$ cat src/rtl/fp_add_normalize.sv
// FP32 adder back end: mantissa add/subtract, normalize, round-to-nearest-even, pack.
// Build option FPNORM_LEADZERO_EN: single-cycle leading-zero normalization instead of one shift per cycle.
module fp_add_normalize #(
    parameter int MANT_W = 32,
    parameter int EXP_W  = 8
) (
    input  logic        clk,
    input  logic        reset,
    input  logic        in_valid,
    output logic        in_ready,
    input  logic        in_bypass,
    input  logic [31:0] in_bypass_result,
    input  logic        in_sign_a,
    input  logic        in_sign_b,
    input  logic [7:0]  in_exponent,
    input  logic [31:0] in_mantissa_a,
    input  logic [31:0] in_mantissa_b,
    output logic        out_valid,
    input  logic        out_ready,
    output logic [31:0] out_result,
    output logic        out_overflow
);

    localparam int GRD_W  = 8;
    localparam int FRAC_W = MANT_W - 1 - GRD_W;
    localparam logic [EXP_W:0] EXP_ONE = {{EXP_W{1'b0}}, 1'b1};
    localparam logic [EXP_W:0] EXP_MAX = {1'b0, {EXP_W{1'b1}}};

    typedef enum logic [2:0] {
        S_IDLE,
        S_ADD,
        S_NORM,
        S_ROUND,
        S_DONE
    } state_t;

    state_t            state_q;
    logic              in_ready_q;
    logic              out_valid_q;
    logic [31:0]       result_q;
    logic              overflow_q;
    logic              sign_a_q;
    logic              sign_b_q;
    logic [MANT_W-1:0] mant_a_q;
    logic [MANT_W-1:0] mant_b_q;
    logic              sign_q;
    logic [MANT_W-1:0] mant_q;
    logic [EXP_W:0]    exp_q;
    logic              zero_q;

    logic [MANT_W:0]   sum_d;
    logic              sum_sign_d;
    logic [MANT_W-1:0] add_mant_d;
    logic [EXP_W:0]    add_exp_d;
    logic              add_zero_d;

    logic [MANT_W-1:0] norm_mant_d;
    logic [EXP_W:0]    norm_exp_d;
    logic              norm_done_d;

    logic              rnd_inc_d;
    logic [FRAC_W+1:0] rnd_sum_d;
    logic [FRAC_W:0]   rnd_sig_d;
    logic [EXP_W:0]    rnd_exp_d;
    logic              rnd_ovf_d;
    logic [31:0]       rnd_result_d;

    // Magnitude add/subtract; a carry out is folded back with the dropped bit kept as sticky.
    always_comb begin
        sum_d      = '0;
        sum_sign_d = sign_a_q;
        if (sign_a_q == sign_b_q) begin
            sum_d = {1'b0, mant_a_q} + {1'b0, mant_b_q};
        end else if (mant_a_q >= mant_b_q) begin
            sum_d = {1'b0, mant_a_q} - {1'b0, mant_b_q};
        end else begin
            sum_d      = {1'b0, mant_b_q} - {1'b0, mant_a_q};
            sum_sign_d = sign_b_q;
        end
        add_zero_d = (sum_d == '0);
        if (sum_d[MANT_W]) begin
            add_mant_d = {sum_d[MANT_W:2], sum_d[1] | sum_d[0]};
            add_exp_d  = exp_q + EXP_ONE;
        end else begin
            add_mant_d = sum_d[MANT_W-1:0];
            add_exp_d  = exp_q;
        end
    end

`ifdef FPNORM_LEADZERO_EN
    function automatic logic [EXP_W:0] lead_zeros(input logic [MANT_W-1:0] m);
        logic [EXP_W:0] n;
        logic           hit;
        n   = '0;
        hit = 1'b0;
        for (int unsigned i = 0; i < MANT_W; i++) begin
            if (!hit && !m[MANT_W-1-i]) n = n + EXP_ONE;
            else                        hit = 1'b1;
        end
        return n;
    endfunction

    logic [EXP_W:0] lz_d;
    logic [EXP_W:0] norm_shift_d;

    // Shift is clamped so the exponent never drops below 1 (subnormal floor).
    always_comb begin
        lz_d         = lead_zeros(mant_q);
        norm_shift_d = (lz_d < exp_q - EXP_ONE) ? lz_d : (exp_q - EXP_ONE);
        norm_mant_d  = mant_q << norm_shift_d;
        norm_exp_d   = exp_q - norm_shift_d;
        norm_done_d  = 1'b1;
    end
`else
    always_comb begin
        norm_mant_d = {mant_q[MANT_W-2:0], 1'b0};
        norm_exp_d  = exp_q - EXP_ONE;
        norm_done_d = norm_mant_d[MANT_W-1] || (norm_exp_d == EXP_ONE);
    end
`endif

    // Round to nearest even on bits [GRD_W-1:0]; a hidden-bit carry renormalizes by one.
    always_comb begin
        rnd_inc_d = mant_q[GRD_W-1] & ((|mant_q[GRD_W-2:0]) | mant_q[GRD_W]);
        rnd_sum_d = {1'b0, mant_q[MANT_W-1:GRD_W]} + {{(FRAC_W+1){1'b0}}, rnd_inc_d};
        if (rnd_sum_d[FRAC_W+1]) begin
            rnd_sig_d = rnd_sum_d[FRAC_W+1:1];
            rnd_exp_d = exp_q + EXP_ONE;
        end else begin
            rnd_sig_d = rnd_sum_d[FRAC_W:0];
            rnd_exp_d = exp_q;
        end
        rnd_ovf_d = !zero_q && (rnd_exp_d >= EXP_MAX);
        if (zero_q) begin
            rnd_result_d = '0;
        end else if (rnd_ovf_d) begin
            rnd_result_d = {sign_q, {EXP_W{1'b1}}, {FRAC_W{1'b0}}};
        end else begin
            rnd_result_d = {sign_q,
                            rnd_sig_d[FRAC_W] ? rnd_exp_d[EXP_W-1:0] : {EXP_W{1'b0}},
                            rnd_sig_d[FRAC_W-1:0]};
        end
    end

    always_ff @(posedge clk) begin
        if (reset) begin
            state_q     <= S_IDLE;
            in_ready_q  <= 1'b1;
            out_valid_q <= 1'b0;
            result_q    <= '0;
            overflow_q  <= 1'b0;
            sign_a_q    <= 1'b0;
            sign_b_q    <= 1'b0;
            mant_a_q    <= '0;
            mant_b_q    <= '0;
            sign_q      <= 1'b0;
            mant_q      <= '0;
            exp_q       <= '0;
            zero_q      <= 1'b0;
        end else begin
            case (state_q)
                S_IDLE: begin
                    if (in_valid) begin
                        in_ready_q <= 1'b0;
                        if (in_bypass) begin
                            result_q    <= in_bypass_result;
                            overflow_q  <= 1'b0;
                            out_valid_q <= 1'b1;
                            state_q     <= S_DONE;
                        end else begin
                            sign_a_q <= in_sign_a;
                            sign_b_q <= in_sign_b;
                            mant_a_q <= in_mantissa_a;
                            mant_b_q <= in_mantissa_b;
                            exp_q    <= {1'b0, in_exponent};
                            state_q  <= S_ADD;
                        end
                    end
                end
                S_ADD: begin
                    sign_q <= sum_sign_d;
                    mant_q <= add_mant_d;
                    exp_q  <= add_exp_d;
                    zero_q <= add_zero_d;
                    if (add_zero_d || add_mant_d[MANT_W-1] || (add_exp_d <= EXP_ONE))
                        state_q <= S_ROUND;
                    else
                        state_q <= S_NORM;
                end
                S_NORM: begin
                    mant_q <= norm_mant_d;
                    exp_q  <= norm_exp_d;
                    if (norm_done_d) state_q <= S_ROUND;
                end
                S_ROUND: begin
                    result_q    <= rnd_result_d;
                    overflow_q  <= rnd_ovf_d;
                    out_valid_q <= 1'b1;
                    state_q     <= S_DONE;
                end
                S_DONE: begin
                    if (out_ready) begin
                        out_valid_q <= 1'b0;
                        in_ready_q  <= 1'b1;
                        state_q     <= S_IDLE;
                    end
                end
                default: state_q <= S_IDLE;
            endcase
        end
    end

    assign in_ready     = in_ready_q;
    assign out_valid    = out_valid_q;
    assign out_result   = result_q;
    assign out_overflow = overflow_q;

endmodule

$ cat config.mk
export PLATFORM = asap7
export DESIGN_NAME = fp_add_normalize
export DESIGN_NICKNAME = d
export VERILOG_FILES = /design/src/rtl/fp_add_normalize.sv
export SDC_FILE = /design/constraint.sdc
export NUM_CORES = 1
export LEC_CHECK = 0
export ABC_AREA = 1
export BUFFER_PORTS_ARGS = -buffer_cell BUFx2_ASAP7_75t_R
export CAP_MARGIN = 20
export CORE_MARGIN = 1.5
export CORE_UTILIZATION = 40
export CORNER = WC
export DETAILED_ROUTE_END_ITERATION = 16
export HOLD_SLACK_MARGIN = 3.0
export PLACE_DENSITY = 0.58
export SETUP_SLACK_MARGIN = 15.0
export SLEW_MARGIN = 20
export SYNTH_ARGS = -nofsm -noshare
export SYNTH_HDL_FRONTEND = slang
export SYNTH_SLANG_ARGS = --single-unit
export TNS_END_PERCENT = 1
$ cat constraint.sdc
# times in ps, capacitances in fF
create_clock -name clk -period 739 [get_ports clk]
set_input_delay 36.95 -clock clk [delete_from_list [all_inputs] [get_ports clk]]
set_output_delay 36.95 -clock clk [all_outputs]
set_load 1 [all_outputs]
Yosys cells after proc, flatten, opt, wreduce, memory -nomap -nowiden
Index checks and enable logic that the tools add are counted.
Word-level totals
  ROM bits: 0
  output and inout bits: 35
  memories: 0
  latch bits: 0
  memory bits (writable): 0
  flip-flop bits (word level): 147
  logic and storage cells: 90
Cells by class
  eq/ne operators: 11
  bitwise logic cells: 4
  reduce and logical (&&, ||, !) cells: 19
  $mul: 0
  add/sub/neg operators: 6
  magnitude comparators: 3
  div/mod/pow operators: 0
  multiplexer cells: 34
  shift operators: 0
Operators by type and width (number)
  32-bit 2-to-1 mux: 4
  32-bit case mux with 2 select lines: 2
  33-bit 2-to-1 mux: 2
  32-bit by 32-bit subtractor with 33-bit output: 2
  9-bit 2-to-1 mux: 4
  32-bit by 32-bit adder with 33-bit output: 1
  33-bit zero test: 1
  32-bit >= comparator: 1
  31-bit 2-to-1 mux: 1
  9-bit case mux with 3 select lines: 1
  24-bit by 1-bit adder with 25-bit output: 1
  24-bit 2-to-1 mux: 1
  3-bit case mux with 5 select lines: 1
  3-bit AND reduction: 5
  3-bit 2-to-1 mux: 4
  1-bit 2-to-1 mux: 10
  2-bit inequality test, second input constant: 5
  9-bit by 1-bit adder with 9-bit output, second input constant: 1
  9-bit by 1-bit equality test with 1-bit output, second input constant: 1
  9-bit by 8-bit >= comparator with 1-bit output, second input constant: 1
  9-bit by 1-bit less-or-equal comparator with 1-bit output, second input constant: 1
  9-bit by 1-bit subtractor with 9-bit output, second input constant: 1
  8-bit 2-to-1 mux: 1
  7-bit OR reduction: 1
  other kinds (16): 24

Depth between registers and ports, before layout
Gate-level depths: netlist of run 1.
  depth in word-level cells: 10
  depth in mapped cells: 21
  mapped depth without buffers: 19

Least setup slack after synthesis of run 1
Ideal clock, no wire load.
  kind: flip-flop to flip-flop
  start point: register mant_q[8]
  end point: register result_q[13] (netlist: out_result[13])
  slack: 26.6 ps
  path buffers: 2
  setup time: 30.0 ps
  cell stages (with the launch flop): 20
  data arrival time: 682.4 ps
  required time: 709.0 ps
  cell sequence: DFFHQNx1 NOR2x2 AND2x4 NAND2x2 NOR2x2 NAND2x1 NOR2x2 NAND2x1 NOR2x1 AND4x2 NAND2x2 BUFx6f NAND2x1 OAI21x1 NAND2x1 NOR2x1 AOI21x1 BUFx4f NAND3x1 AOI21x1
On the way
  word-level cells in the longest chain between the ends: 9
  elaborated cells on any way between the ends: 10
  those cells by class: add/sub (1); order compare (1); mux (5); bitwise (2); reduce/logical (1)
Ends and longest elaborated chain
  start: declaration: line 47  | logic [MANT_W-1:0] mant_q;
  start signal: assignment: line 182  | mant_q <= add_mant_d;
  start signal: assignment: line 191  | mant_q <= norm_mant_d;
  1-bit OR: line 124  | rnd_inc_d = mant_q[GRD_W-1] & ((|mant_q[GRD_W-2:0]) | mant_q[GRD_W]);
  1-bit AND: line 124
  24-bit by 1-bit adder with 25-bit output *: line 125  | rnd_sum_d = {1'b0, mant_q[MANT_W-1:GRD_W]} + {{(FRAC_W+1){1'b0}}, rnd_inc_d};
  9-bit 2-to-1 mux: line 126  | if (rnd_sum_d[FRAC_W+1]) begin
  9-bit by 8-bit >= comparator with 1-bit output: line 133  | rnd_ovf_d = !zero_q && (rnd_exp_d >= EXP_MAX);
  1-bit logical AND: line 133
  31-bit 2-to-1 mux *: line 136  | end else if (rnd_ovf_d) begin
  32-bit 2-to-1 mux *: line 134  | if (zero_q) begin
  32-bit case mux with 2 select lines *: line 161  | case (state_q)
  end signal: assignment: line 166  | result_q <= in_bypass_result;
  end signal: assignment: line 196  | result_q <= rnd_result_d;
  end: declaration: line 40  | logic [31:0] result_q;
Every way passes the cells marked *; elsewhere a longest branch is shown, timed or not.
A chain may end at the register's enable or synchronous reset.

Final worst setup path of run 1
  start point: register mant_b_q[9]
  end point: register zero_q
On the way
  word-level cells in the longest chain between the ends: 4
  elaborated cells on any way between the ends: 7
  those cells by class: add/sub (3); order compare (1); mux (2); reduce/logical (1)
Ends and longest elaborated chain
  start: declaration: line 45  | logic [MANT_W-1:0] mant_b_q;
  start signal: assignment: line 174  | mant_b_q <= in_mantissa_b;
  32-bit by 32-bit subtractor with 33-bit output (tied with other cells): line 77  | sum_d = {1'b0, mant_b_q} - {1'b0, mant_a_q};
  33-bit 2-to-1 mux: line 74  | end else if (mant_a_q >= mant_b_q) begin
  33-bit 2-to-1 mux *: line 72  | if (sign_a_q == sign_b_q) begin
  33-bit zero test *: line 80  | add_zero_d = (sum_d == '0);
  end signal: assignment: line 184  | zero_q <= add_zero_d;
  end: declaration: line 49  | logic zero_q;
Marked as above.

==> results.md, run 1 <==
* Synth area leaders: DFFHQNx1, AOI21x1, OAI21x1, NOR2x1, NAND2x1
* Period utilisation layout at approximately 95%
* Largest net degree at the start of global routing at between 60 and 70
* Diode count at 0
* Fillcell total at 3378
* Area of the multi-input gates at ~180 µm²
* Reg area at ~43 µm²
* WL M2 at approximately 2.5 mm
* First-pass GRT wire length at 9.79 mm
* GP Congestion at 0.615
* M4 WL post-DR at between 500 and 600 µm
* Worst R2R Path Depth at 18
* Final Max Tran Viols at 0
* Initial DRT Pass Iterations at 4
* Final #Nets at about 2.9k
* Clock tree buffer depth at 2
* Worst Path Max Fanout at 7
* Gr ovfl total at 0
* Die X-Extent at 27.8 µm
* H-tree depth at 4
* Core Region at roughly 610 µm²
* Non-Filler Instances at approximately 3.0k
* DR vias/cell at between 6 and 7
* Post-Syn Area per Cell at 0.110 µm²
* Die Area at between 700 and 800 µm²
* Post-synthesis async set-or-reset flop share at 0%
* M3 WL at around 3.1 mm
* Clock Latency Late Sink at roughly 130 ps
* Synth top cells by count: AOI21x1, INVx1, NOR2x1
* Fin crit period at around 710 ps
* CTS sink count at 147
* Unrepaired setup endpoints after global routing: true
* Share of layout cells above drive strength 1 at roughly two fifths
* Global-route usage over all layers at under 10%
* Final hold violations at 0
* Arrival time worst endpoint at roughly 800 ps
* Crit start category: register
* Total CTS buffers at 17
* Remaining DRCs at 0
* CTS tree: built
* Iteration-0 DRC Markers at 233
* Seq/Total Area, Yosys at about 17%
* Setup tns final at 0 ps
* Number of global-route vias before repair at between 15k and 20k
* Flop-to-flop setup slack at ~33 ps
* Worst Hold Slack at ~6.3 ps
* Critical Path RT at between 800 and 900 ps
* Reg-to-reg startpoint: mant_b_q[9]
* Synthesis warning total at 1
* Count leader, synth: AOI21x1
* Min-delay src: in_bypass_result[19]
* Drt wl/cell at ~2.1 µm
* VDD IR-drop max at ~2800 µV
* Area Overhead vs Synth at 22.9%
* PD cells at ~7800 nW/µm²
* Rel. slew slack at between 20% and 30%
* Finish-stage setup viols at 0
* Min-delay worst type: in -> reg
* Vias at around 21k
* Yosys cell types at 41
* # port buffers at around 150
* Worst-Margin Slew at roughly 240 ps
* Post-detail-place hpwl at 5.20 mm
* Dpl cells at around 2.6k
* Post-Syn Nets at approximately 2.3k
* Sink of the worst hold path: out_result[19]
* Top_reg_cell synth: DFFHQNx1
* Fin util at about half
* Worst hold stages at 5
* R2r endpoint: zero_q
* Setup CP Type: reg -> reg
* Starting Density at around two fifths
* Clock transition at the registers of the reported paths at 21 ps
* Root Driver: BUFx8
* Status: completed
* Syn Inst Count at 2235
* Total wire length at 6.33 mm
* Number of placed I/O pins at about 150
* P_leak at just under 4000 nW
* ANT nets after route at 0
* Maxcap violations at 0
* Row Count at ~90
* Top-area cell type share of the netlist area at 17.4%
* CP Capture Type: register
* Clk_skew at approximately 17 ps
* Yosys reg bits at 147
* Cell taking the most area after synthesis: DFFHQNx1
* Die height at roughly 28 µm
* Synthesized cell area at between 200 and 250 µm²
* Max Fclk at between 1 and 1.5 GHz
-- registers in the layout, indices dropped and copies added (netlist names) --
name / count
mant_a_q: 32
zero_q: 1
state_q: 3
mant_b_q: 32
sign_b_q: 1
out_valid: 1
sign_q: 1
exp_q: 9
out_overflow: 1
mant_q: 32
sign_a_q: 1
out_result: 32
in_ready: 1
-- power breakdown --
part	internal [mW]	switching, mW
Sequential	0.282	0.0405
Combinational	0.717	1.05
Clock	0.174	0.0963
Total	1.17	1.19
-- layout by cell type, fill, tap and decap left out, types with 27 or more instances in the layout --
master    instances
AND2x2           65
BUFx2           605
NOR2x1          247
NAND2x1         226
DFFHQNx1        147
OAI21x1         222
XOR2x2           79
AO21x1          106
OA21x2          182
AOI21x1         327
INVx1           264
AO22x1           27
XNOR2x2          28
NAND3x1          39
-- worst max-delay path by stage --
stage,startpoint,end,slack (ps)
global route,mant_b_q[15],state_q[0],5
CTS,mant_b_q[10],mant_q[0],9
floorplan,mant_q[8],out_result[13],27
detailed placement,mant_q[8],out_result[7],8
finish,mant_b_q[9],zero_q,33
global placement,mant_q[8],out_result[7],17
-- cells by family (layout without fill, tap and decap cells) --
| group | count (synthesis) | in the layout | share of synthesized area, % |
|---|---|---|---|
| compound gates | 896 | 896 | 40.5 |
| simple gates | 665 | 666 | 25.4 |
| buf+inv | 401 | 970 | 8.72 |
| flops | 147 | 147 | 17.4 |
| xor+xnor | 107 | 107 | 6.95 |
| fa+ha+maj | 19 | 19 | 1.04 |
-- cell type report --
cell class              instances  area share, %
flip-flops and latches        147           14.1
well taps                     182           1.75
multi-input cells            1688           60.4
clock buffers                  23           2.37
clock inverters                 9          0.759
repair buffers                648           16.3
inverters                     290           4.33
-- stage by stage --
| step | power [mW] | cell area [µm²] | worst slack (ps) |
|---|---|---|---|
| global placement | 1.99 | 265 | 17.1 |
| floorplan | 1.73 | 247 | 26.6 |
| detailed placement | 2.00 | 265 | 7.50 |
| finish | 2.36 | 303 | 33.4 |
| CTS | 2.31 | 296 | 9.36 |
| global route | 2.46 | 303 | 5.43 |
-- what timing repair did --
action	in CTS	in global routing
hold buffers	284	3
resized for setup	1	37
endpoints found under the setup margin	27	54
gates cloned	1	4
pin swaps	1	20
setup buffers	2	68
endpoints found under the hold margin	109	3
-- worst max-delay path, cell delays in order (launching register included) --
cell,delay (ps)
DFFHQNx1,104
BUFx3,44
XOR2x2,59
NOR2x2,26
NAND2x2,27
NOR2x2,29
INVx1,24
OAI21x1,24
AOI21x1,51
BUFx6f,48
BUFx6f,30
OAI21x1,16
NAND2x1,22
AOI21x1,28
NAND2x1,36
NOR3x1,28
NAND2x1,25
NOR3x1,30
OA21x2,41
-- metal layers --
metal / share of wire [%] / track usage (%) / up-vias
M5: 2.2 / 1.92 / 2
M7: 0 / 0 / -
M4: 8.5 / 2.61 / 120
M3: 50 / 20.3 / 886
M1: - / - / 8520
M6: 0.032 / 0 / 0
M2: 40 / 22.8 / 11300
Power figures use the tool's default switching activity.
==> inputs of run 2 (changes only) <==
--- a/config.mk
+++ b/config.mk
@@ -19,4 +19,4 @@
 export SYNTH_ARGS = -nofsm -noshare
 export SYNTH_HDL_FRONTEND = slang
 export SYNTH_SLANG_ARGS = --single-unit
-export TNS_END_PERCENT = 1
+export TNS_END_PERCENT = 10
==> constraint.sdc (replaced) <==
# times in ps, capacitances in fF
create_clock -name clk -period 710 [get_ports clk]
set_input_delay 35.5 -clock clk [delete_from_list [all_inputs] [get_ports clk]]
set_output_delay 35.5 -clock clk [all_outputs]
set_load 1 [all_outputs]
==> results.md, run 2 (same netlist as run 1, synthesis figures left out) <==
* Most common cell after layout, fill and taps aside: BUFx2
* Root Driver: BUFx8
* Number of placed I/O pins at 146 (unchanged)
* Vias at 21.2k (+1.7%)
* Drt wl/cell at 2.07 µm (-2.5%)
* Power Total at 2.51 mW (+6.3%)
* Total CTS buffers at 17 (unchanged)
* Setup CP Type: reg -> reg
* H-tree depth at 4 (unchanged)
* Unrepaired setup endpoints after global routing: true
* Total wire length at 6.37 mm (+0.58%)
* WL M2 at 2.53 mm (+0.76%)
* GP Congestion at 0.612 (-0.49%)
* Row Count at 91 (unchanged)
* Status: completed
* Final Max Tran Viols at 0 (unchanged)
* Rel. slew slack at 23.4% (-1.1 points)
* M4 WL post-DR at 501 µm (-6.5%)
* # port buffers at 145 (unchanged)
* Flop-to-flop setup slack at 17 ps (-16 ps)
* Arrival time worst endpoint at 787 ps (-28 ps)
* Initial DRT Pass Iterations at 4 (unchanged)
* Period utilisation layout at 97.5% (+2.1 points)
* CTS sink count at 147 (unchanged)
* Reg-to-reg startpoint: mant_a_q[31]
* Final WS setup at 17.4 ps (-16.0 ps)
* Crit start category: register
* Commonest cells after routing, fill and taps aside: BUFx2, AOI21x1, INVx1, NOR2x1, OAI21x1
* Finish-stage setup viols at 0 (unchanged)
* Starting Density at 40.5% (unchanged)
* Final #Nets at 2997 (+3.2%)
* Fin crit period at 693 ps (-13.0 ps)
* Pre-CTS WS at -2.48 ps (-9.98 ps)
* DR vias/cell at 6.89 (-1.4%)
* Remaining DRCs at 0 (unchanged)
* Diode count at 0 (unchanged)
* Core Region at 609 µm² (unchanged)
* Worst hold stages at 4 (-1)
* Clk_skew at 15.7 ps (-1.22 ps)
* ANT nets after route at 0 (unchanged)
* Die height at 27.8 µm (unchanged)
* Number of global-route vias before repair at 19.5k (+2.0%)
* VDD IR-drop max at 2640 µV (-4.3%)
* Slowest cell on crit path: DFFHQNx1
* R2r endpoint: state_q[0]
* Worst R2R Path Depth at 19 (+1)
* Critical Path RT at 804 ps (-44 ps)
* Clock tree buffer depth at 2 (unchanged)
* CP Capture Type: register
* M3 WL at 3.21 mm (+2.1%)
* Die Area at 775 µm² (unchanged)
* P_leak at 4010 nW (+3.5%)
* Min-delay worst type: in -> reg
* PD cells at 8090 nW/µm² (+3.9%)
* CTS tree: built
* Cell area after layout at 310 µm² (+2.3%)
* CP Cell Sequence: XNOR2x2 -> NAND2x1 -> INVx1 -> NAND2x1 -> NOR2x1 -> NAND2x1 -> BUFx3 -> OAI21x1 -> BUFx6f -> BUFx3 -> NAND2x1 -> AOI21x1 -> XOR2x2 -> NAND2x1 -> NOR2x1 -> NAND2x1 -> NOR3x1 -> OAI21x1 -> AOI21x1
* First-pass GRT wire length at 9.90 mm (+1.1%)
* Die X-Extent at 27.8 µm (unchanged)
* Worst-Margin Slew at 245 ps (+3.41 ps)
* Iteration-0 DRC Markers at 272 (+17%)
* Worst Path Max Fanout at 5 (-2)
* Most used cell, CP: NAND2x1
* Final hold violations at 0 (unchanged)
* Clock transition at the registers of the reported paths at 21 ps (about the same)
* Gr ovfl total at 0 (unchanged)
* Area Overhead vs Synth at 25.7%
* Global-route usage over all layers at 9.94% (+0.10 points)
* Worst path max stage delay at 84 ps (-19 ps)
* Post-detail-place hpwl at 5.25 mm (+1.0%)
* Dpl cells at 2656 (+2.5%)
* Largest net degree at the start of global routing at 62 (-6.1%)
* Clock Latency Late Sink at 127 ps (-2 ps)
* Max Fclk at 1.44 GHz (+1.9%)
* Sink of the worst hold path: exp_q[6]
* Non-Filler Instances at 3080 (+3.1%)
* Maxcap violations at 0 (unchanged)
* Share of layout cells above drive strength 1 at 42.4% (+2.7 points)
* Placed Area at 271 µm² (+1.9%)
* Min-delay src: in_exponent[6]
## run 2: timing repair
action | in CTS | in global routing
hold buffers | 299 | 0
setup endpoints to repair | 45 | 62
hold endpoints to repair | 108 | 0
gates cloned | 2 | 3
resized for setup | 18 | 49
pin swaps | 14 | 52
setup buffers | 31 | 57
## run 2: per-stage QoR
step / hold slack, ps / TNS [ps] / util [%]
3_5_place_dp: 76.3 / -6.66 / 44.4
5_1_grt: 4.81 / -7.42 / 51.0
6_report: 12.3 / 0 / 51.0
4_1_cts: 3.10 / 0 / 49.9
3_3_place_gp: 75.8 / 0 / 44.4
2_1_floorplan: 46.1 / 0 / -
## run 2: worst max-delay path: cells and delay by family (launching register included)
kind,cells,cell delay (ps)
AND/OR/NAND/NOR,9,246
flip-flops,1,84
XOR/XNOR,2,134
AO/OA/AOI/OAI,4,76
buffers and inverters,4,124
## run 2: report_power, final
part	internal (mW)	switching, mW
Clock	0.146	0.101
Combinational	0.800	1.12
Sequential	0.294	0.0422
Total	1.24	1.27
## run 2: final cells by class
cell class	instances	area, µm²
fillers	3441	299
multi-input cells	1687	184
repair buffers	742	56.5
flip-flops and latches	147	42.9
inverters	290	13.1
clock buffers	20	5.79
well taps	182	5.31
clock inverters	12	2.51
## run 2: routing by layer
layer  GRT usage, %  part of all wire, %
M7                0                    0
M2             23.1                   40
M3             20.9                   50
M4             2.12                  7.9
M5             1.83                  2.0
M6                0                    0
## run 2: worst max-delay path by stage
| stage | startpoint | to | slack, ps | cells past startpoint |
|---|---|---|---|---|
| finish | mant_a_q[31] | state_q[0] | 17 | 19 |
| global route | mant_a_q[0] | state_q[0] | -3 | 20 |
| global placement | mant_a_q[7] | state_q[0] | 6 | 17 |
| floorplan | mant_a_q[0] | mant_q[23] | 5 | 16 |
| CTS | mant_a_q[5] | zero_q | 12 | 16 |
| detailed placement | mant_q[7] | out_result[5] | -2 | 18 |
